$ cat config.mk
export PLATFORM = asap7
export DESIGN_NAME = inst_fetch_buffer
export DESIGN_NICKNAME = d
export VERILOG_FILES = /design/src/rtl/inst_fetch_buffer.sv
export SDC_FILE = /design/constraint.sdc
export NUM_CORES = 1
export LEC_CHECK = 0
export BUFFER_PORTS_ARGS = -buffer_cell BUFx2_ASAP7_75t_R
export CAP_MARGIN = 30
export CORE_MARGIN = 1
export CORE_UTILIZATION = 35
export CORNER = TC
export DETAILED_ROUTE_END_ITERATION = 12
export GPL_ROUTABILITY_DRIVEN = 0
export PLACE_DENSITY = 0.56
export SYNTH_ARGS = -nofsm -noshare
export SYNTH_HDL_FRONTEND = slang
export SYNTH_SLANG_ARGS = --single-unit
$ cat constraint.sdc
# times in ps, capacitances in fF
create_clock -name clk -period 520 [get_ports clk]
set_input_delay 104 -clock clk [delete_from_list [all_inputs] [get_ports clk]]
set_output_delay 104 -clock clk [all_outputs]
set_load 5 [all_outputs]
$ cat src/rtl/inst_fetch_buffer.sv
`default_nettype none
// ============================================================================
// Module   : inst_fetch_buffer
// Purpose  : Dual-issue fetch stage. Latches the fetch PC, issues one 64-bit
//            read at a time on an SRAM-like instruction port, and queues the
//            returned instructions with their PCs in a FIFO. Up to two
//            instructions per cycle are presented to decode.
// Ports    : clk, rst (async, active-low)
//            pc_address           - fetch PC from the PC stage
//            flush                - branch/exception redirect
//            inst_req/inst_addr   - read request, 8-byte aligned address
//            inst_addr_ok         - address accepted
//            inst_data_ok/rdata   - read data return
//            inst_ok_1/inst_ok_2  - PC advance pulses (+4 / +8)
//            out_valid/inst/pc_1  - FIFO head entry
//            out_valid/inst/pc_2  - FIFO head+1 entry
//            issue_1/issue_2      - decode consumes head / head+1
// Revision : 1.0 - initial release
// ============================================================================
module inst_fetch_buffer #(
  parameter int DEPTH = 8
) (
  input  logic        clk,
  input  logic        rst,
  input  logic [31:0] pc_address,
  input  logic        flush,
  output logic        inst_req,
  output logic [31:0] inst_addr,
  input  logic        inst_addr_ok,
  input  logic        inst_data_ok,
  input  logic [63:0] inst_rdata,
  output logic        inst_ok_1,
  output logic        inst_ok_2,
  output logic        out_valid_1,
  output logic [31:0] out_inst_1,
  output logic [31:0] out_pc_1,
  output logic        out_valid_2,
  output logic [31:0] out_inst_2,
  output logic [31:0] out_pc_2,
  input  logic        issue_1,
  input  logic        issue_2
);

  localparam int AW = $clog2(DEPTH);
  localparam logic [AW:0] DEPTH_C = (AW+1)'(DEPTH);
  localparam logic [AW:0] TWO_C   = (AW+1)'(2);

  localparam logic [1:0] S_IDLE      = 2'd0;
  localparam logic [1:0] S_WAIT_ADDR = 2'd1;
  localparam logic [1:0] S_WAIT_DATA = 2'd2;
  localparam logic [1:0] S_DISCARD   = 2'd3;

  logic [1:0]    state;
  logic [1:0]    state_next;
  logic [31:0]   pc_q;
  logic          squash;

  logic [31:0]   pc_mem   [DEPTH];
  logic [31:0]   inst_mem [DEPTH];
  logic [AW-1:0] head;
  logic [AW-1:0] tail;
  logic [AW-1:0] head_p1;
  logic [AW-1:0] tail_p1;
  logic [AW:0]   count;
  logic [AW:0]   free_slots;
  logic [AW:0]   push_n;
  logic [AW:0]   pop_n;

  logic          start_fetch;
  logic          push_ok;
  logic          aligned;
  logic          pop_1;
  logic          pop_2;

  // Free-slot check uses the count before this cycle's pops, so two slots are
  // always guaranteed for the single outstanding request.
  assign free_slots  = DEPTH_C - count;
  assign start_fetch = (state == S_IDLE) && !flush && (free_slots >= TWO_C);
  assign push_ok     = (state == S_WAIT_DATA) && inst_data_ok && !flush;
  assign aligned     = ~pc_q[2];

  assign inst_req  = (state == S_WAIT_ADDR);
  assign inst_addr = inst_req ? {pc_q[31:3], 3'b000} : 32'd0;
  assign inst_ok_1 = push_ok;
  assign inst_ok_2 = push_ok & aligned;

  assign out_valid_1 = (count != '0);
  assign out_valid_2 = (count >= TWO_C);
  assign head_p1     = head + AW'(1);
  assign tail_p1     = tail + AW'(1);

  // Outputs are forced to zero when their entry is empty so the unreset
  // storage never leaks out.
  assign out_inst_1 = out_valid_1 ? inst_mem[head]    : 32'd0;
  assign out_pc_1   = out_valid_1 ? pc_mem[head]      : 32'd0;
  assign out_inst_2 = out_valid_2 ? inst_mem[head_p1] : 32'd0;
  assign out_pc_2   = out_valid_2 ? pc_mem[head_p1]   : 32'd0;

  // issue_2 only counts alongside issue_1 with a valid second entry.
  assign pop_1  = issue_1 & out_valid_1;
  assign pop_2  = pop_1 & issue_2 & out_valid_2;
  assign pop_n  = (AW+1)'(pop_1) + (AW+1)'(pop_2);
  assign push_n = push_ok ? (aligned ? TWO_C : (AW+1)'(1)) : '0;

  always_comb begin
    state_next = state;
    case (state)
      S_IDLE:      if (start_fetch) state_next = S_WAIT_ADDR;
      // A flush never withdraws a pending request; the reply is dropped.
      S_WAIT_ADDR: if (inst_addr_ok) state_next = (flush || squash) ? S_DISCARD : S_WAIT_DATA;
      S_WAIT_DATA: begin
        if (inst_data_ok)  state_next = S_IDLE;
        else if (flush)    state_next = S_DISCARD;
      end
      S_DISCARD:   if (inst_data_ok) state_next = S_IDLE;
      default:     state_next = S_IDLE;
    endcase
  end

  always_ff @(posedge clk or negedge rst) begin
    if (!rst) begin
      state  <= S_IDLE;
      pc_q   <= 32'd0;
      squash <= 1'b0;
    end else begin
      state <= state_next;
      if (start_fetch) pc_q <= pc_address;
      if (state == S_WAIT_ADDR) begin
        if (inst_addr_ok) squash <= 1'b0;
        else if (flush)   squash <= 1'b1;
      end
    end
  end

  always_ff @(posedge clk or negedge rst) begin
    if (!rst) begin
      head  <= '0;
      tail  <= '0;
      count <= '0;
    end else if (flush) begin
      head  <= '0;
      tail  <= '0;
      count <= '0;
    end else begin
      head  <= head + AW'(pop_n);
      tail  <= tail + AW'(push_n);
      count <= count + push_n - pop_n;
    end
  end

  always_ff @(posedge clk) begin
    if (push_ok) begin
      if (aligned) begin
        pc_mem[tail]      <= pc_q;
        inst_mem[tail]    <= inst_rdata[31:0];
        pc_mem[tail_p1]   <= pc_q + 32'd4;
        inst_mem[tail_p1] <= inst_rdata[63:32];
      end else begin
        pc_mem[tail]      <= pc_q;
        inst_mem[tail]    <= inst_rdata[63:32];
      end
    end
  end

endmodule
`default_nettype wire

== Word-level counts from Yosys, hierarchy flattened ==
Memory sizes are Yosys's and may differ from the RTL's.
Cells that the tools add are included.

* Output and inout bits: 165
* Register bits: 45
* Input bits: 103
* Word-level logic and storage cells: 71
* Memory bits (writable): 512
* Memories: 2

{| class="wikitable"
|+ Memories
! name !! words !! bits a word !! read ports !! clocked after memory_dff !! write ports !! RTL line !! text
|-
| inst_mem || 8 || 32 || 2 || 0 || 2 || 59 || <nowiki>logic [31:0] inst_mem [DEPTH];</nowiki>
|-
| pc_mem || 8 || 32 || 2 || 0 || 2 || 58 || <nowiki>logic [31:0] pc_mem [DEPTH];</nowiki>
|}

* $add $sub $neg: 9
* Reduce and logical (&&, ||, !) cells: 11
* Multiplexer cells: 27
* Equality and inequality tests: 7
* Order comparisons: 2
* Bitwise logic cells: 7

{| class="wikitable"
|+ Operator list
! cell !! number
|-
| $mux W32 || 7
|-
| $add A32 B3 Y32 const B || 1
|-
| $mux W2 || 7
|-
| $mux W1 || 9
|-
| $ge A4 B2 Y1 const B || 2
|-
| $pmux W2 S4 || 1
|-
| $add A3 B1 Y3 const B || 2
|-
| $add A3 B2 Y3 || 2
|-
| $mux W3 || 2
|-
| $add A4 B2 Y4 || 1
|-
| $and A1 B1 Y1 || 4
|-
| $eq A2 B2 Y1 const B || 2
|-
| $logic_and A1 B1 Y1 || 4
|-
| $mux W4 || 1
|-
| $ne A2 B2 Y1 const B || 2
|-
| $reduce_and A4 Y1 || 1
|-
| $reduce_bool A4 Y1 || 1
|-
| $sub A4 B2 Y4 || 1
|-
| $sub A4 B4 Y4 const A || 1
|-
| $ne A3 B3 Y1 const B || 1
|-
| $add A1 B1 Y2 || 1
|-
| $eq A2 B1 Y1 const B || 1
|-
| $logic_not A2 Y1 || 1
|-
| $ne A2 B1 Y1 const B || 1
|-
| other kinds (6) || 7
|}

== Longest topological paths before layout ==
Gate-level depths: netlist of the first run.

* Word-level depth: 7
* Gate-level depth with buffers: 11

== Least setup slack after synthesis of the first run ==
No wires, ideal clock.

* Path type: input -> register
* From: in flush
* To: reg count[3]
* Slack: 82.7 ps
* Data required time: 501.2 ps
* Buffers on the path: 3
* Stages: 11
* Setup time: 18.8 ps
* Arrival time: 418.6 ps
* Cell sequence: BUFx4f > OR5x1 > BUFx2 > BUFx3 > XOR2x2 > OR2x2 > FAx1 > FAx1 > XNOR2x2 > XNOR2x2 > AND2x2

* Cells in the longest elaborated chain, start to end: 6

{| class="wikitable"
|+ Ends and longest elaborated chain
! what !! RTL line !! text
|-
| start: declaration || 26 || <nowiki>input logic flush,</nowiki>
|-
| $logic_not A1 Y1 || 79 || <nowiki>assign push_ok = (state == S_WAIT_DATA) && inst_data_ok && !flush;</nowiki>
|-
| $logic_and A1 B1 Y1 || 79 ||
|-
| $mux W2 || 103 || <nowiki>assign push_n = push_ok ? (aligned ? TWO_C : (AW+1)'(1)) : '0;</nowiki>
|-
| $add A4 B2 Y4 || 147 || <nowiki>count <= count + push_n - pop_n;</nowiki>
|-
| $sub A4 B2 Y4 || 147 ||
|-
| $mux W4 * || 140 || <nowiki>end else if (flush) begin</nowiki>
|-
| end signal: assignment || 147 ||
|-
| end: declaration || 64 || <nowiki>logic [AW:0] count;</nowiki>
|}

Mark *: on every way between the ends. The rest lies on a longest branch, timed or not.
A chain may end at the register's enable or synchronous reset.

== Worst setup path in the final report of the first run ==
* From: reg head[1]
* To: out out_pc_1[30]

* Cells in the longest elaborated chain, start to end: 2

{| class="wikitable"
|+ Ends and longest elaborated chain
! what !! RTL line !! text
|-
| start: declaration || 60 || <nowiki>logic [AW-1:0] head;</nowiki>
|-
| start signal: assignment || 145 || <nowiki>head <= head + AW'(pop_n);</nowiki>
|-
| $mem_v2 Z8 W32 || -- ||
|-
| $mux W32 || 95 || <nowiki>assign out_pc_1 = out_valid_1 ? pc_mem[head] : 32'd0;</nowiki>
|-
| end: declaration || 36 || <nowiki>output logic [31:0] out_pc_1,</nowiki>
|}

Every way passes these cells.

==> results of run 1 <==
## kinds of logic (layout without fill, tap and decap cells)
logic type               Yosys count  count (layout)
XOR/XNOR                          11              11
buffers and inverters            721             880
AND/OR/NAND/NOR                 1099            1099
adder cells (fa/ha/maj)            3               3
other                              2              48
flip-flops                       557             557
AO/OA/AOI/OAI                   1503            1503
## where the power goes
part | switching [mW] | leakage [nW] | total [mW] | internal (mW)
Clock | 0.508 | 21.8 | 1.05 | 0.540
Sequential | 0.295 | 120 | 1.97 | 1.68
Combinational | 2.44 | 454 | 4.84 | 2.40
Total | 3.24 | 596 | 7.86 | 4.62
## placed cells by master, fill, tap and decap left out, types with 18 or more instances in the layout
cell and instances:
DFFHQNx1 512, OA211x2 404, AO21x1 351, NAND2x1 340, AND2x2 301, INVx1 288, OA21x2 217, AOI21x1 203
BUFx6f 150, OR3x1 149, BUFx2 143, BUFx3 128, NOR2x1 93, AO32x1 66, BUFx16f 60, AND3x1 57
OA22x2 54, DFFASRHQNx1 45, TIEHIx1 45, OR2x2 43, AND2x4 43, AOI211x1 41, OR4x1 36, OAI21x1 33
BUFx12f 33, OA221x2 32, OAI22x1 25, AO22x1 23, AO221x1 21, AO22x2 20, BUFx8 20, NAND2x2 18
## flip-flops by register name, summed over array words and instances, names as in the netlist
name      cells
inst_mem    256
pc_mem      256
pc_q         32
count         4
head          3
tail          3
state         2
squash        1
## per-layer routing
metal	global-route usage (%)	wire, µm
M2	27.9	6540
M3	24.4	8380
M4	2.93	2080
M5	2.26	485
M6	0	2
M7	0	0
## cell type report
type	count	area [µm²]
repair buffers	520	68.8
inverters	296	13.3
repair inverters	1	0.117
fillers	6635	821
well taps	343	10.0
clock inverters	10	1.97
multi-input cells	2616	275
tie cells	48	2.10
flip-flops and latches	557	166
clock buffers	53	13.2
## final timing paths
check / start / to / slack (ps) / cells past startpoint
setup / recovery: head[1]$_DFF_PN0_ / out_pc_1[30] / -23 / 11
hold / removal: rst / pc_q[12]$_DFFE_PN0P_ / 22 / 1
setup reg to reg: pc_q[2]$_DFFE_PN0P_ / pc_mem[2][12]$_DFFE_PP_ / 100 / 6
hold reg to reg: pc_mem[7][14]$_DFFE_PP_ / pc_mem[7][14]$_DFFE_PP_ / 52 / 1
max in group asynchronous: rst / count[0]$_DFF_PN0_ / 379 / 2
min in group clk: inst_data_ok / state[1]$_DFFE_PN0P_ / 24 / 2
## repair_timing
item,in CTS,in global routing
endpoints found under the setup margin,128,127
setup buffers,9,71
pin swaps,46,129
gates resized for setup,161,426
gates cloned,6,64
==> results.cfg, run 1 <==
[cells_and_area]
drive_gt1_share_pct = 42.8
stdcell_area_um2 = 551
fin_cells = 4444
fin_util_pct = 40.1
n_antenna_cell = 0
fin_nets = 4182
area_growth_syn_to_layout_pct = 14.1

[logic_synthesis]
synth-simple-area-share_pct = 20.1
async_flop_share_pct = 8.08
synth-main-ff-cell = DFFHQNx1
post-synth-top-count-cell = DFFHQNx1
ys_warn_count = 1
synth_top_area_share_pct = 30.9
synth_compound_area_share_pct = 35.5
synth_common_cells = 512 x DFFHQNx1, 404 x OA211x2, 375 x BUFx2, 364 x AO21x1, 356 x NAND2x1
postSynthCellCount = 3896
ys_seq_area_share_pct = 34.5
avgSynthCellArea_um2 = 0.124
synth_adder_area_share_pct = 0.127
synth.distinct_cells = 41
synth_xor_area_share_pct = 0.366
syn_area_um2 = 483
synth_comb_area_leader = compound AO/OA/AOI/OAI gates
yosysTopAreaCell = DFFHQNx1
ys_ff_latch = 557
synth_area_leaders = DFFHQNx1 31%, OA211x2 9.8%, AO21x1 6.6%

[setup_path]
cp_common_cell = BUFx6f
arrival_ps = 439
cp-end-kind = primary output
startpoint_type = flop
crit_buf_inv = 7
crit_required_ps = 416
critical_path.slowest_cell = DFFASRHQNx1
path_delay_family = buffers and inverters
critPathMaxStageDelay_ps = 71
cp_max_fo = 6
path_cells = BUFx6f -> BUFx6f -> INVx8 -> BUFx6f -> NAND2x2 -> BUFx6f -> BUFx16f -> OA22x2 -> OA211x2 -> AOI211x1 -> BUFx3
path_class = flop to primary output

[clock_network]
clockBufferDepth = 3
cts.sinks = 557
cts_max_level = 2
cts.hold.buffers_added = 0
cts_buffers = 36
cts-root-buf = BUFx8
cts_tree = built
path_clk_slew_ps = 17
clk_latency_ps = 99

[drt]
first_iter_violations = 989
vias_per_cell = 9.14
drtPass1Iterations = 5
ant_nets = 0
wire_per_inst_um = 3.94
drc_errors = 0
drt_wl_total_um = 17500
routed-via-count = 40600

[power]
finalPower_mw = 7.86
ir_worst_vdd_v = 0.00614
powerDensity_mw_per_mm2 = 14300
leakage_nw = 596

[global_routing]
grt_max_degree = 124
track_usage_pct = 11.8
grt_pass1_vias = 32800
grt_pass1_wl_um = 21800
overflow = 0

[sta]
period_needed_ps = 543
skew_ps = 11.3
fin_ws_ps = -23.1
period_share_pct = 104
relSlewSlack_pct = 43.3
rsz0062_at_grt = yes
slew_viol_final = 0
whs_ps = 22.5
setup_viol = 97
tns_ps = -835
hold_viol = 0
fmax_ghz = 1.84
worst_pin_slew_ps = 181

[worst_hold_path]
min_path_type = input port to async pin

[floorplanning]
dieHeight_um = 39.1
rows = 137
core_mm2 = 0.00137
die_x_um = 39.1
dieArea_mm2 = 0.00153
io_pins = 268
initial_core_util_pct = 35.2

[placed_design]
dp.cells = 4231
place_area_um2 = 495
numPortBuffers = 264
dp_slack_ps = 63.8
dpl.hpwl_um = 9310

[outcome]
status = finished, violations left
violations = setup timing

[job]
max-cap-violations = 0
No activity file was read; power rests on OpenSTA's default activity.
==> run 2: changes to the inputs <==
==> constraint.sdc (replaced) <==
# times in ps, capacitances in fF
create_clock -name clk -period 520 [get_ports clk]
set_input_delay 0 -clock clk [delete_from_list [all_inputs] [get_ports clk]]
set_output_delay 0 -clock clk [all_outputs]
set_load 5 [all_outputs]
==> results.cfg, run 2 (synthesis results as in run 1) <==
[sta]
period_needed_ps = 605
setup_viol = 28
slew_viol_final = 66
fin_ws_ps = -85.1
relSlewSlack_pct = -32.4
period_share_pct = 116
fmax_ghz = 1.65
rsz0062_at_grt = no
tns_ps = -1754
worst_pin_slew_ps = 424
hold_viol = 0
skew_ps = 10.5
whs_ps = 7.70

[cells_and_area]
n_antenna_cell = 0
largestRegisters = inst_mem x256, pc_mem x256, pc_q x32
fin_nets = 4528
area_growth_syn_to_layout_pct = 13.0
layout_commonest_cell = BUFx2
final_cell_mix = 775 x BUFx2, 512 x DFFHQNx1, 404 x OA211x2
stdcell_area_um2 = 545
drive_gt1_share_pct = 46.6
nFillCells = 6881

[setup_path]
r2r_cells = 5
critical_path.slowest_cell = AND2x2
path_class = flop to primary output
cp_max_fo = 116
path_depth = 8
crit_buf_inv = 3
cp-end-kind = primary output
critPathMaxStageDelay_ps = 77
path_delay_family = buffers and inverters
crit_required_ps = 520
arrival_ps = 605
path_cells = BUFx6f -> BUFx8 -> AND2x2 -> AO21x1 -> NAND2x1 -> OA211x2 -> OA21x2 -> BUFx2
startpoint_type = flop

[power]
p_int_mw = 3.96
powerDensity_mw_per_mm2 = 12700
finalPower_mw = 6.91
clockPowerShare_pct = 15.1
p_sw_share_pct = 42.7
leakage_nw = 540
pwr-share-comb_pct = 56.3
ir_worst_vdd_v = 0.00627
seqPwrFrac_pct = 28.5
p_sw_mw = 2.96

[floorplanning]
io_pins = 268
die_x_um = 39.1
dieArea_mm2 = 0.00153
dieHeight_um = 39.1
initial_core_util_pct = 35.2
core_mm2 = 0.00137
rows = 137

[outcome]
violations = slew limit, setup timing
status = finished, violations left

[drt]
first_iter_violations = 1025
ant_nets = 0
drc_errors = 0
drt_wl_total_um = 15900
drtPass1Iterations = 4
wire_per_inst_um = 3.33
routed-via-count = 40700
vias_per_cell = 8.50

[clock_network]
path_clk_slew_ps = 16
cts-root-buf = BUFx8
cts_tree = built
cts_buffers = 36
clk_latency_ps = 101
clockBufferDepth = 3
cts_max_level = 2
cts.sinks = 557

[global_routing]
overflow = 0
track_usage_pct = 12.0
grt_pass1_wl_um = 22400
grt_pass1_vias = 35200
grt_max_degree = 117

[placed_design]
dp_slack_ps = 58.0
place_area_um2 = 493
numPortBuffers = 264
dpl.hpwl_um = 9150

[worst_hold_path]
min_path_cells = 8
min_path_type = input port to flop

[job]
max-cap-violations = 0
-- run 2: layer usage --
| metal | global-route usage [%] | wire, µm | vias to the layer above | share of wire (%) |
|---|---|---|---|---|
| M7 | 0 | 0 | - | 0 |
| M6 | 0 | 0 | 0 | 0 |
| M5 | 2.10 | 404 | 2 | 2.5 |
| M4 | 2.83 | 1670 | 320 | 10 |
| M3 | 25.1 | 7840 | 2730 | 49 |
| M2 | 28.1 | 6030 | 23100 | 38 |
| M1 | - | - | 14600 | - |
-- run 2: what timing repair did --
| item | CTS | global route |
|---|---|---|
| hold buffers | 505 | 0 |
| gates cloned | 0 | 1 |
| endpoints found under the setup margin | 4 | 36 |
| pin swaps | 0 | 3 |
| setup buffers | 0 | 2 |
| gates resized for setup | 2 | 6 |
| hold endpoints to repair | 346 | 0 |
-- run 2: through the flow --
step                      std cells  utilization (%)
after floorplan                3942                -
after global placement         4218             35.9
after detailed placement       4218             35.9
after CTS                      4787             39.7
after global routing           4791             39.7
final                          4791             39.7
-- run 2: area by class of cell --
class	instances	area, µm²	share of cell area [%]
timing repair buffer	867	67.6	12.4
tap	343	10.0	1.83
clock buffer	56	13.4	2.46
multi-input combinational	2616	271	49.7
sequential	557	166	30.5
clock inverter	8	1.59	0.291
tie	48	2.10	0.385
inverter	296	13.1	2.41
-- run 2: worst min-delay path: cells and delay by family --
family                 cells  cell delay (ps)
buffers and inverters      6               98
AOI/OAI and AO/OA          1               15
and+or+nand+nor            1                7
-- run 2: final timing paths --
check / slack [ps] / start / end
worst max-delay path: -85 / head[1]$_DFF_PN0_ / out_pc_2[19]
worst min-delay path: 8 / pc_address[0] / pc_q[0]$_DFFE_PN0P_
worst max register to register: 38 / pc_q[2]$_DFFE_PN0P_ / pc_mem[2][19]$_DFFE_PP_
worst min register to register: 52 / pc_mem[1][27]$_DFFE_PP_ / pc_mem[1][27]$_DFFE_PP_
max in group asynchronous: 432 / rst / state[1]$_DFFE_PN0P_
min in group asynchronous: 17 / rst / pc_q[17]$_DFFE_PN0P_
-- run 2: power groups by stage --
stage	clock [mW]	combinational [mW]	sequential [mW]
after floorplan	0	3.13	1.86
after global placement	0	3.75	2.02
after detailed placement	0	3.76	2.02
after CTS	1.05	3.88	1.98
after global routing	1.08	4.05	1.99
final	1.05	3.89	1.97
